## src/rtl/demux_16to1_collector_if.sv

```systemverilog
// rtl/demux_16to1_collector_if.sv - strobe collector request/grant interface
interface demux_16to1_collector_if;
    logic [15:0] REQ;
    logic        READY;
    logic        CLR_OVR;
    logic        VALID;
    logic [3:0]  S;
    logic [15:0] PENDING;
    logic [15:0] OVERRUN;

    modport master (
        output REQ, READY, CLR_OVR,
        input  VALID, S, PENDING, OVERRUN
    );

    modport slave (
        input  REQ, READY, CLR_OVR,
        output VALID, S, PENDING, OVERRUN
    );
endinterface

```

## src/rtl/demux_16to1_collector.sv

```systemverilog
// rtl/demux_16to1_collector.sv - folds 16 channel strobes into one arbitrated select stream
module demux_16to1_collector #(
    parameter bit         ROUND_ROBIN = 1'b1,
    parameter logic [3:0] RESET_PTR   = 4'd0
) (
    input  logic                     clk,
    input  logic                     rst,
    demux_16to1_collector_if.slave   bus
);

    typedef enum logic {IDLE, OFFER} state_t;

    state_t      state_q, state_d;
    logic [3:0]  s_q, s_d;
    logic [3:0]  ptr_q, ptr_d;
    logic [15:0] pending_q, pending_d;
    logic [15:0] overrun_q, overrun_d;
    logic [15:0] grant_clr;
    logic [15:0] remaining;
    logic        handshake;

    // First set bit scanning upward from start (mod 16); fixed mode always scans from 0.
    function automatic logic [3:0] select_ch(input logic [15:0] mask, input logic [3:0] start);
        logic [3:0] base;
        logic [3:0] idx;
        logic [3:0] sel;
        base = ROUND_ROBIN ? start : 4'd0;
        sel  = base;
        for (int k = 15; k >= 0; k--) begin
            idx = base + 4'(k);
            if (mask[idx]) sel = idx;
        end
        return sel;
    endfunction

    always_comb begin
        handshake = (state_q == OFFER) && bus.READY;
        grant_clr = handshake ? (16'd1 << s_q) : 16'd0;
        remaining = pending_q & ~(16'd1 << s_q);
        // A new strobe on the channel being granted re-arms it: set wins over clear.
        pending_d = (pending_q & ~grant_clr) | bus.REQ;
        overrun_d = (overrun_q & ~{16{bus.CLR_OVR}}) | (bus.REQ & pending_q & ~grant_clr);
    end

    always_ff @(posedge clk) begin
        if (rst) begin
            state_q   <= IDLE;
            s_q       <= 4'd0;
            ptr_q     <= RESET_PTR;
            pending_q <= 16'd0;
            overrun_q <= 16'd0;
        end else begin
            state_q   <= state_d;
            s_q       <= s_d;
            ptr_q     <= ptr_d;
            pending_q <= pending_d;
            overrun_q <= overrun_d;
        end
    end

    always_comb begin
        state_d = state_q;
        s_d     = s_q;
        ptr_d   = ptr_q;
        case (state_q)
            IDLE: begin
                if (|pending_q) begin
                    state_d = OFFER;
                    s_d     = select_ch(pending_q, ptr_q);
                end
            end
            OFFER: begin
                if (bus.READY) begin
                    ptr_d = s_q + 4'd1;
                    if (|remaining) begin
                        s_d = select_ch(remaining, s_q + 4'd1);
                    end else begin
                        state_d = IDLE;
                    end
                end
            end
            default: state_d = IDLE;
        endcase
    end

    always_comb begin
        bus.VALID   = (state_q == OFFER);
        bus.S       = s_q;
        bus.PENDING = pending_q;
        bus.OVERRUN = overrun_q;
    end

endmodule

```

## src/flat_wrapper.sv

```systemverilog
// flat-port wrapper written by rule: the top's interface ports become plain ports
module demux_16to1_collector_flat 
#(
    parameter bit         ROUND_ROBIN = 1'b1,
    parameter logic [3:0] RESET_PTR   = 4'd0
)
  (clk, rst, bus_REQ, bus_READY, bus_CLR_OVR, bus_VALID, bus_S, bus_PENDING, bus_OVERRUN);
  demux_16to1_collector_if bus_i ();
  input  logic clk;
  input  logic rst;
  input wire logic [$bits(bus_i.REQ)-1:0] bus_REQ;
  input wire logic [$bits(bus_i.READY)-1:0] bus_READY;
  input wire logic [$bits(bus_i.CLR_OVR)-1:0] bus_CLR_OVR;
  output wire logic [$bits(bus_i.VALID)-1:0] bus_VALID;
  output wire logic [$bits(bus_i.S)-1:0] bus_S;
  output wire logic [$bits(bus_i.PENDING)-1:0] bus_PENDING;
  output wire logic [$bits(bus_i.OVERRUN)-1:0] bus_OVERRUN;
  assign bus_i.REQ = bus_REQ;
  assign bus_i.READY = bus_READY;
  assign bus_i.CLR_OVR = bus_CLR_OVR;
  assign bus_VALID = bus_i.VALID;
  assign bus_S = bus_i.S;
  assign bus_PENDING = bus_i.PENDING;
  assign bus_OVERRUN = bus_i.OVERRUN;
  demux_16to1_collector #(.ROUND_ROBIN(ROUND_ROBIN), .RESET_PTR(RESET_PTR)) u_core (.clk(clk), .rst(rst), .bus(bus_i));
endmodule
```

## config.mk

```make
export PLATFORM = ihp-sg13g2
export DESIGN_NAME = demux_16to1_collector_flat
export DESIGN_NICKNAME = d
export VERILOG_FILES = /design/src/rtl/demux_16to1_collector_if.sv /design/src/rtl/demux_16to1_collector.sv /design/src/flat_wrapper.sv
export SDC_FILE = /design/constraint.sdc
export NUM_CORES = 1
export LEC_CHECK = 0
export ABC_AREA = 1
export BUFFER_PORTS_ARGS = -buffer_cell sg13g2_buf_2
export CORE_UTILIZATION = 28
export CTS_BUF_LIST = sg13g2_buf_4
export DETAILED_ROUTE_END_ITERATION = 10
export SLEW_MARGIN = 30
export SYNTH_ARGS = -nofsm -noshare
export SYNTH_HDL_FRONTEND = slang
export SYNTH_SLANG_ARGS = --single-unit
```

## constraint.sdc

```tcl
create_clock -name clk -period 1.8 [get_ports clk]
set_input_delay 0.27 -clock clk [delete_from_list [all_inputs] [get_ports clk]]
set_output_delay 0.27 -clock clk [all_outputs]
set_load 0.01 [all_outputs]
```

==> results of run 1 <==
[area by class of cell]
type,instances,area share
multi-input cells,700,0.497
repair buffers,406,0.258
flip-flops and latches,41,0.160
inverters,98,0.0485
tie cells,41,0.0236
clock buffers,9,0.0104
clock inverters,7,0.00302
[layer usage]
metal | up-vias | global-route usage
Metal2 | 2949 | 0.170
Metal4 | 4 | 0.00212
Metal3 | 202 | 0.114
Metal5 | - | 0
Metal1 | 3654 | -
[through the flow]
| step | setup slack, ps | total power (µW) | TNS (ps) |
|---|---|---|---|
| CTS | -255 | 7340 | -929 |
| finish | -287 | 7520 | -1080 |
| detailed placement | -297 | 6740 | -992 |
| floorplan | -72.7 | 4980 | -193 |
| global route | -476 | 8260 | -1810 |
| global placement | -267 | 6660 | -905 |
[repair_timing]
item	in CTS	in global routing
gates resized for setup	13	25
pin swaps	19	28
cloned	0	0
endpoints found under the setup margin	4	4
setup buffers	15	15
[cell families (layout without fill, tap and decap cells)]
kind of cell / count (synthesis) / in the layout / share of synthesized area
AO/OA/AOI/OAI: 179 / 179 / 0.181
other: 1 / 41 / 0.000770
buffers and inverters: 135 / 520 / 0.133
flip-flops: 41 / 41 / 0.213
XOR/XNOR: 13 / 13 / 0.0200
AND/OR/NAND/NOR: 499 / 499 / 0.435
multiplexers: 9 / 9 / 0.0173
[cells in the final DEF, fill, tap and decap left out, types with 12 or more instances in the layout]
master      n
nand3_1    64
nand2b_1   13
nor2_2     19
tiehi      41
o21ai_1    70
inv_1      86
nand2_2    70
dfrbpq_1   35
a21oi_2    12
buf_2      86
a21oi_1    91
nand2_1   201
nor2_1     99
buf_1     310
[power by group through the flow]
| stage | sequential [µW] | combinational [µW] | clock (µW) |
|---|---|---|---|
| after CTS | 1430 | 5470 | 440 |
| after floorplan | 1420 | 3550 | 0 |
| after global placement | 1440 | 5210 | 0 |
| final | 1440 | 5650 | 430 |
| after global routing | 1450 | 6330 | 485 |
| after detailed placement | 1450 | 5300 | 0 |
[worst max-delay path by stage]
stage                                       from  cells past startpoint  slack [ps]                           end
floorplan           u_core.bus.S[0]$_SDFFE_PP0P_                     26         -70  u_core.bus.S[1]$_SDFFE_PP0P_
global placement    u_core.bus.S[0]$_SDFFE_PP0P_                     26        -270  u_core.bus.S[2]$_SDFFE_PP0P_
detailed placement  u_core.bus.S[0]$_SDFFE_PP0P_                     26        -300  u_core.bus.S[2]$_SDFFE_PP0P_
CTS                 u_core.bus.S[0]$_SDFFE_PP0P_                     25        -260  u_core.bus.S[2]$_SDFFE_PP0P_
global route        u_core.bus.S[0]$_SDFFE_PP0P_                     26        -480  u_core.bus.S[1]$_SDFFE_PP0P_
finish              u_core.bus.S[0]$_SDFFE_PP0P_                     28        -290  u_core.bus.S[1]$_SDFFE_PP0P_
[flip-flops by register name, summed over array words and instances (netlist names)]
| name | cells |
|---|---|
| u_core.ptr_q | 4 |
| u_core.bus.OVERRUN | 16 |
| u_core.bus.VALID | 1 |
| u_core.bus.PENDING | 16 |
| u_core.bus.S | 4 |
[critical path, delay by kind of cell, from the launching register on]
family          cells  cell delay (ps)
simple gates       20             1140
buf+inv             5              350
flops               1              270
compound gates      3              200
==> results.py, run 1 <==
metrics = {
    "critical_path": {
        "r2r-end": "u_core.bus.S[1]$_SDFFE_PP0P_",
        "r2r_cells": 28,
        "worst_path_max_delay_cell": "dfrbpq_2",
        "r2r-start": "u_core.bus.S[0]$_SDFFE_PP0P_",
        "critPathArrivalTime_ps": 2220,
        "crit_type": "reg -> reg",
        "cpMostUsedCell": "nand2_2",
        "required_ps": 1930,
        "r2r_setup_slack_ps": -290,
        "cp_max_fo": 6,
        "end_kind": "register",
        "cp-start-kind": "register",
        "slowest_delay_ps": 270,
    },
    "run_status": {
        "status": "complete, but fails checks",
        "failed_checks": "setup timing",
    },
    "placement": {
        "placedCellCount": 1256,
        "port_buffers": 56,
        "dpl_cell_area_mm2": 0.0121,
        "hpwlAfterDp_um": 21600,
        "gp_routability_congestion": 0.518,
    },
    "clock_network": {
        "clk_pin_slew_ps": 60,
        "cts-hold-fix-buffers": 0,
        "cts_buffers": 9,
        "insertion_delay_ps": 250,
        "cts_max_path_buffers": 2,
        "htreeDepth": 3,
        "tritoncts": "built",
        "cts.sinks": 41,
        "cts.root.buffer_cell": "buf_4",
    },
    "flow_run": {
        "max_cap_viol_count": 0,
    },
    "detailed_routing": {
        "detail_route.wirelength.metal2_um": 12500,
        "wl_per_cell_um": 19.4,
        "drc": 0,
        "ant_nets": 0,
        "num_vias": 6809,
        "drt-total-wl_um": 25300,
        "drt-initial-drc-count": 368,
        "viasPerCell": 5.23,
        "metal3_length_um": 11400,
        "drtPass1Iterations": 5,
        "routed-wl-metal4_um": 1330,
        "highest_layer": "Metal5",
    },
    "yosys": {
        "yosysTopAreaCell": "dfrbpq_1",
        "synth_common_cells": "nand2_1 (220), nor2_1 (105), a21oi_1 (93)",
        "netlist_area_mm2": 0.00943,
        "ys_seq_area_frac": 0.213,
        "ys_types": 34,
        "netlist.area_leader.share": 0.213,
        "post-synth-top-count-cell": "nand2_1",
        "synth_area_leaders": "dfrbpq_1 (21%), nand2_1 (17%), a21oi_1 (8.9%)",
        "synth_area_per_cell_um2": 10.8,
        "yosysWarningCount": 1,
        "synth_seq_cells": 41,
        "ys.flop_type": "dfrbpq_1",
        "synth_cells": 877,
    },
    "timing": {
        "fmax_ghz": 0.479,
        "rsz0062_at_grt": "true",
        "final.period_utilization": 1.16,
        "slew_headroom": 0.899,
        "drv_fanout": 0,
        "hold_viol_final": 0,
        "skew_ps": 12.1,
        "fin_crit_ps": 2090,
        "hold_ws_ps": 197,
        "drv_slew": 0,
        "worstMarginPinSlew_ps": 253,
        "setup_ws_ps": -287,
        "setup_viol": 4,
    },
    "power": {
        "power_frac_clock": 0.057,
        "internal_power_uw": 3960,
        "ir_drop_mv": 32.9,
        "powerDensity_mw_per_mm2": 597,
        "seqPwrFrac": 0.191,
        "leakagePower_uw": 1.32,
        "power_frac_comb": 0.752,
        "p_sw_frac": 0.474,
        "switchingPower_uw": 3560,
    },
    "layout": {
        "num_antenna_cells": 0,
        "post-route-util": 0.380,
        "syn_to_final_growth_pct": 33.7,
        "nNetsFinal": 1317,
        "drive_gt1_frac": 0.180,
        "fin_area_mm2": 0.0126,
        "seq_area_mm2": 0.00202,
        "multi_input_area_mm2": 0.00626,
        "fin_cells": 1302,
        "nFillCells": 2308,
    },
    "hold_path": {
        "min_from": "bus_REQ[5]",
        "hold_path.class": "in -> reg",
        "min_delay_worst_endpoint": "u_core.bus.PENDING[5]$_SDFF_PP0_",
        "min_path_cells": 3,
    },
    "floorplan": {
        "die-area_mm2": 0.0477,
        "n_tap_cell": 0,
        "initial_core_util": 0.284,
        "dieHeight_um": 219,
        "ios": 57,
        "core_area_mm2": 0.0332,
        "die_w_um": 219,
        "rows": 48,
    },
    "global_route": {
        "grt_max_degree": 9,
        "grt-ovfl-total": 0,
        "grt_pass1_vias": 6552,
        "antenna_found_initial": 0,
        "grt_pass1_wl_um": 39700,
        "grt_use_total": 0.0701,
    },
}
Power figures use the tool's default switching activity.
==> run 2, diff against run 1 <==
CTS_CLUSTER_DIAMETER = 200   (was not set)
clock period = 2.35 ns   (was 1.8 ns; I/O delays follow)
==> run 2 against run 1 <==
  * Utilization shrank 7.0 points
  * Worst hold slack better by 100 ps
  * Clock skew is 3.2 ps lower
  * Global-route usage down 0.74 points
  * Critical endpoint unchanged
  * Flip-flop and latch count unchanged
  * Final cell count decreased by 22%
  * Critical path depth decreased by 2
  * Non-clock buffer count is 284 lower
  * The flow now finishes without violations
  * Sequential share of layout area grew 3.6 points
  * Routed wire length is 9.7% lower
  * Sequential power shrank 23%
  * Register-to-register slack better by 480 ps
==> results.py, run 2 (same netlist as run 1, synthesis figures left out) <==
metrics = {
    "clock_network": {
        "cts_buffers": 9,
        "tritoncts": "built",
        "htreeDepth": 3,
        "insertion_delay_ps": 230,
        "cts.root.buffer_cell": "buf_4",
        "cts_max_path_buffers": 2,
        "cts.sinks": 41,
        "clk_pin_slew_ps": 50,
    },
    "layout": {
        "mostFrequentLayoutCells": "nand2_1 (219), nor2_1 (104), a21oi_1 (91)",
        "multi_input_area_mm2": 0.00618,
        "layout_commonest_cell": "nand2_1",
        "num_antenna_cells": 0,
        "nNetsFinal": 1033,
        "seq_area_mm2": 0.00202,
        "syn_to_final_growth_pct": 9.16,
        "fin_cells": 1018,
        "nFillCells": 2391,
        "drive_gt1_frac": 0.179,
    },
    "global_route": {
        "grt-ovfl-total": 0,
        "grt_pass1_vias": 5691,
        "grt_use_total": 0.0627,
        "grt_pass1_wl_um": 35400,
        "grt_max_degree": 9,
        "antenna_found_initial": 0,
    },
    "timing": {
        "slew_headroom": 0.878,
        "rsz0062_at_grt": "false",
        "drv_slew": 0,
        "setup_viol": 0,
        "fmax_ghz": 0.464,
        "final.period_utilization": 0.916,
        "worstMarginPinSlew_ps": 305,
        "fin_crit_ps": 2150,
        "hold_ws_ps": 298,
        "tns_ps": 0,
        "skew_ps": 8.87,
        "hold_viol_final": 0,
        "drv_fanout": 0,
    },
    "floorplan": {
        "rows": 48,
        "dieHeight_um": 219,
        "core_area_mm2": 0.0332,
        "ios": 57,
        "initial_core_util": 0.284,
        "die_w_um": 219,
        "die-area_mm2": 0.0477,
        "n_tap_cell": 0,
    },
    "detailed_routing": {
        "num_vias": 5898,
        "viasPerCell": 5.79,
        "ant_nets": 0,
        "drtPass1Iterations": 4,
        "wl_per_cell_um": 22.4,
        "drc": 0,
        "drt-initial-drc-count": 342,
        "drt-total-wl_um": 22800,
    },
    "critical_path": {
        "end_kind": "register",
        "cp-start-kind": "register",
        "required_ps": 2460,
        "crit_type": "reg -> reg",
        "cp-startpoint": "u_core.bus.S[0]$_SDFFE_PP0P_",
        "critPathArrivalTime_ps": 2260,
        "cp_max_fo": 6,
        "r2r-start": "u_core.bus.S[0]$_SDFFE_PP0P_",
        "r2r_cells": 26,
    },
    "power": {
        "powerDensity_mw_per_mm2": 466,
        "seqPwrFrac": 0.231,
        "leakagePower_uw": 1.44,
        "switchingPower_uw": 2440,
        "ir_drop_mv": 11.5,
        "internal_power_uw": 2350,
        "p_sw_frac": 0.509,
        "power_frac_clock": 0.069,
        "power_frac_comb": 0.700,
    },
    "placement": {
        "hpwlAfterDp_um": 19300,
        "port_buffers": 56,
        "gp_routability_congestion": 0.510,
        "placedCellCount": 986,
    },
    "hold_path": {
        "hold_path.class": "in -> reg",
        "min_path_cells": 3,
        "min_from": "bus_REQ[0]",
    },
    "flow_run": {
        "max_cap_viol_count": 0,
    },
    "run_status": {
        "status": "complete, no violations",
    },
}
-- run 2: layout make-up --
cell class                 instances  area share
clock buffer                       9      0.0127
clock inverter                     7     0.00370
multi-input combinational        700       0.600
timing repair buffer             122      0.0992
inverter                          98      0.0591
sequential                        41       0.196
tie                               41      0.0289
-- run 2: path summary, 6_finish.rpt --
path | end | slack, ps
setup / recovery | u_core.bus.S[1]$_SDFFE_PP0P_ | 200
hold / removal | u_core.bus.PENDING[0]$_SDFF_PP0_ | 300
setup reg to reg | u_core.bus.S[1]$_SDFFE_PP0P_ | 200
hold reg to reg | u_core.bus.OVERRUN[10]$_SDFF_PP0_ | 310
-- run 2: power by group through the flow --
stage / registers (µW) / logic [µW] / clock network (µW)
after CTS: 1110 / 3260 / 341
final: 1110 / 3360 / 332
after floorplan: 1090 / 2700 / 0
after global routing: 1120 / 3740 / 369
after global placement: 1120 / 3220 / 0
after detailed placement: 1120 / 3240 / 0
-- run 2: metrics by stage --
stage	instance area (µm²)	util	worst slack [ps]	total power (µW)
finish	10300	0.310	196	4800
global route	10300	0.310	4.37	5220
CTS	10100	0.305	25.4	4710
detailed placement	9960	0.300	61.6	4360
global placement	9960	0.300	82.5	4340
floorplan	9720	-	434	3790
-- run 2: worst max-delay path: stages (launching register included) --
cell and delay (ps):
dfrbpq_2 240, buf_1 100, nand2_2 110, nor2_2 110, nor2_1 60, nor2_2 150, inv_4 60, xnor2_1 190
inv_2 80, nand3_1 70, nand2_2 100, nand2_1 60, nand2_1 50, a21oi_1 80, nand2_1 90, nand2_2 40
nand2_2 40, nand2_2 30, nand2_2 40, nand2_2 30, nand2_1 60, nand2_2 40, nand2_2 50, nand2_2 40
nand2_2 40, nand2_2 40, a21oi_2 50
-- run 2: metal layers --
metal / vias to the layer above / GRT usage / routed length [µm]
Metal3: 159 / 0.106 / 10500
Metal1: 3078 / - / -
Metal5: - / 0.000218 / 68
Metal2: 2655 / 0.145 / 11100
Metal4: 6 / 0.00286 / 1080
-- run 2: repair_timing --
| action | in CTS | in global routing |
|---|---|---|
| gates resized for setup | 0 | 13 |
| setup endpoints to repair | 0 | 4 |
| setup buffers | 0 | 16 |
| hold buffers | 0 | 0 |
==> run 3, diff against run 2 <==
REMOVE_ABC_BUFFERS = 1   (was not set)
==> run 3 against run 2 <==
  * Via count up 2.1%
  * Sequential share of layout area up 0.052 points
  * Maximum frequency up 1.6%
  * Routed wire length up 0.50%
  * Register-to-register slack better by 30 ps
  * Non-clock buffer count down 1
  * Largest cell class unchanged
  * Clock power about the same
  * Die area unchanged
  * Critical path type unchanged
  * Sequential power about the same
==> results.py, run 3 (same netlist as run 1, synthesis figures left out) <==
metrics = {
    "run_status": {
        "status": "complete, no violations",
    },
    "placement": {
        "gp_routability_congestion": 0.525,
        "port_buffers": 56,
        "hpwlAfterDp_um": 19200,
        "placedCellCount": 985,
        "place_ws_ps": 97.9,
    },
    "critical_path": {
        "path_buf_inv": 1,
        "slowest_delay_ps": 300,
        "required_ps": 2470,
        "cpMostUsedCell": "nand2_2",
        "cp_max_fo": 6,
        "cpLargestDelayFamily": "simple AND/OR/NAND/NOR gates",
        "cp-start-kind": "register",
        "worst_path_max_delay_cell": "xor2_1",
        "crit_type": "reg -> reg",
        "critPathArrivalTime_ps": 2240,
        "end_kind": "register",
        "path_cells": "buf_1 > xor2_1 > nand2_1 > and2_1 > nand2_2 > nand3_1 > nand2_2 > a21oi_2 > o21ai_1 > nand2_1 > nand2_2 > a21oi_2 > o21ai_1 > nand2_1 > nand2_2 > nand2_2 > nand2_2 > nand2_2 > nand2_2 > nand3_1 > a21oi_2",
    },
    "detailed_routing": {
        "drc": 0,
        "drt-total-wl_um": 22900,
        "metal3_length_um": 10600,
        "drt-initial-drc-count": 384,
        "routed-wl-metal4_um": 1470,
        "detail_route.wirelength.metal2_um": 10800,
        "wl_per_cell_um": 22.5,
        "viasPerCell": 5.92,
        "drtPass1Iterations": 4,
        "num_vias": 6024,
        "ant_nets": 0,
    },
    "clock_network": {
        "cts_max_path_buffers": 2,
        "cts-hold-fix-buffers": 0,
        "insertion_delay_ps": 250,
        "cts.sinks": 41,
        "clk_pin_slew_ps": 50,
        "tritoncts": "built",
        "cts.root.buffer_cell": "buf_4",
        "htreeDepth": 3,
        "cts_buffers": 9,
    },
    "layout": {
        "syn_to_final_growth_pct": 8.97,
        "drive_gt1_frac": 0.177,
        "post-route-util": 0.310,
        "layout_commonest_cell": "nand2_1",
        "fin_cells": 1017,
        "nFillCells": 2387,
        "nNetsFinal": 1032,
        "mostFrequentLayoutCells": "nand2_1 (220), nor2_1 (105), a21oi_1 (92)",
        "num_antenna_cells": 0,
    },
    "floorplan": {
        "dieHeight_um": 219,
        "rows": 48,
        "n_tap_cell": 0,
        "die_w_um": 219,
        "die-area_mm2": 0.0477,
        "initial_core_util": 0.284,
        "ios": 57,
        "core_area_mm2": 0.0332,
    },
    "timing": {
        "slew_headroom": 0.872,
        "tns_ps": 0,
        "setup_viol": 0,
        "drv_fanout": 0,
        "fin_crit_ps": 2120,
        "skew_ps": 11.2,
        "hold_viol_final": 0,
        "setup_ws_ps": 230,
        "drv_slew": 0,
        "fmax_ghz": 0.472,
        "final.period_utilization": 0.902,
        "worstMarginPinSlew_ps": 320,
    },
    "hold_path": {
        "hold_path.class": "in -> reg",
    },
    "power": {
        "ir_drop_mv": 12.2,
        "total_power_uw": 4750,
        "powerDensity_mw_per_mm2": 462,
        "leakagePower_uw": 1.45,
    },
    "global_route": {
        "grt_use_total": 0.0636,
        "grt_max_degree": 9,
        "grt_pass1_wl_um": 35700,
        "antenna_found_initial": 0,
        "grt_pass1_vias": 5698,
        "grt-ovfl-total": 0,
    },
    "flow_run": {
        "max_cap_viol_count": 0,
    },
}
-- run 3: worst register-to-register path, stage delays in order (launching register included) --
cell,delay [ps]
dfrbpq_2,220
buf_1,110
xor2_1,300
nand2_1,100
and2_1,130
nand2_2,40
nand3_1,120
nand2_2,90
a21oi_2,40
o21ai_1,100
nand2_1,80
nand2_2,40
a21oi_2,50
o21ai_1,100
nand2_1,80
nand2_2,40
nand2_2,50
nand2_2,40
nand2_2,50
nand2_2,30
nand3_1,100
a21oi_2,100
-- run 3: final timing paths --
path | start | endpoint | slack [ps] | depth (start not counted)
worst max-delay path | u_core.ptr_q[0]$_SDFFE_PP0P_ | u_core.bus.S[0]$_SDFFE_PP0P_ | 230 | 21
worst min-delay path | bus_REQ[1] | u_core.bus.PENDING[1]$_SDFF_PP0_ | 280 | 3
worst max register to register | u_core.ptr_q[0]$_SDFFE_PP0P_ | u_core.bus.S[0]$_SDFFE_PP0P_ | 230 | 21
worst min register to register | u_core.bus.OVERRUN[12]$_SDFF_PP0_ | u_core.bus.OVERRUN[12]$_SDFF_PP0_ | 310 | 2
-- run 3: routing by layer --
layer | part of all wire | track usage | vias to the layer above
Metal1 | - | - | 3073
Metal2 | 0.47 | 0.151 | 2702
Metal3 | 0.46 | 0.107 | 243
Metal4 | 0.064 | 0.00101 | 6
Metal5 | 0.0022 | 0 | -
-- run 3: per-stage QoR --
step / hold slack [ps] / cell area, µm²
final: 277 / 10300
after global routing: 258 / 10300
after CTS: 270 / 10100
after detailed placement: 298 / 9950
after global placement: 296 / 9950
after floorplan: 303 / 9070
-- run 3: power breakdown --
part | total [µW] | switching [µW] | internal [µW]
combinational | 3300 | 2140 | 1160
clock | 331 | 180 | 150
sequential | 1120 | 82.1 | 1030
total | 4750 | 2400 | 2340
-- run 3: repair_timing --
item	CTS	global route
setup buffers	0	16
endpoints found under the setup margin	0	4
gates resized for setup	0	13
endpoints found under the hold margin	0	0
-- run 3: layout make-up --
cell class / count / area (µm²) / area share
flip-flops and latches: 41 / 2020 / 0.197
clock inverters: 7 / 38.1 / 0.00371
clock buffers: 9 / 131 / 0.0127
multi-input cells: 700 / 6170 / 0.600
repair buffers: 121 / 1010 / 0.0985
inverters: 98 / 610 / 0.0593
tie cells: 41 / 298 / 0.0290
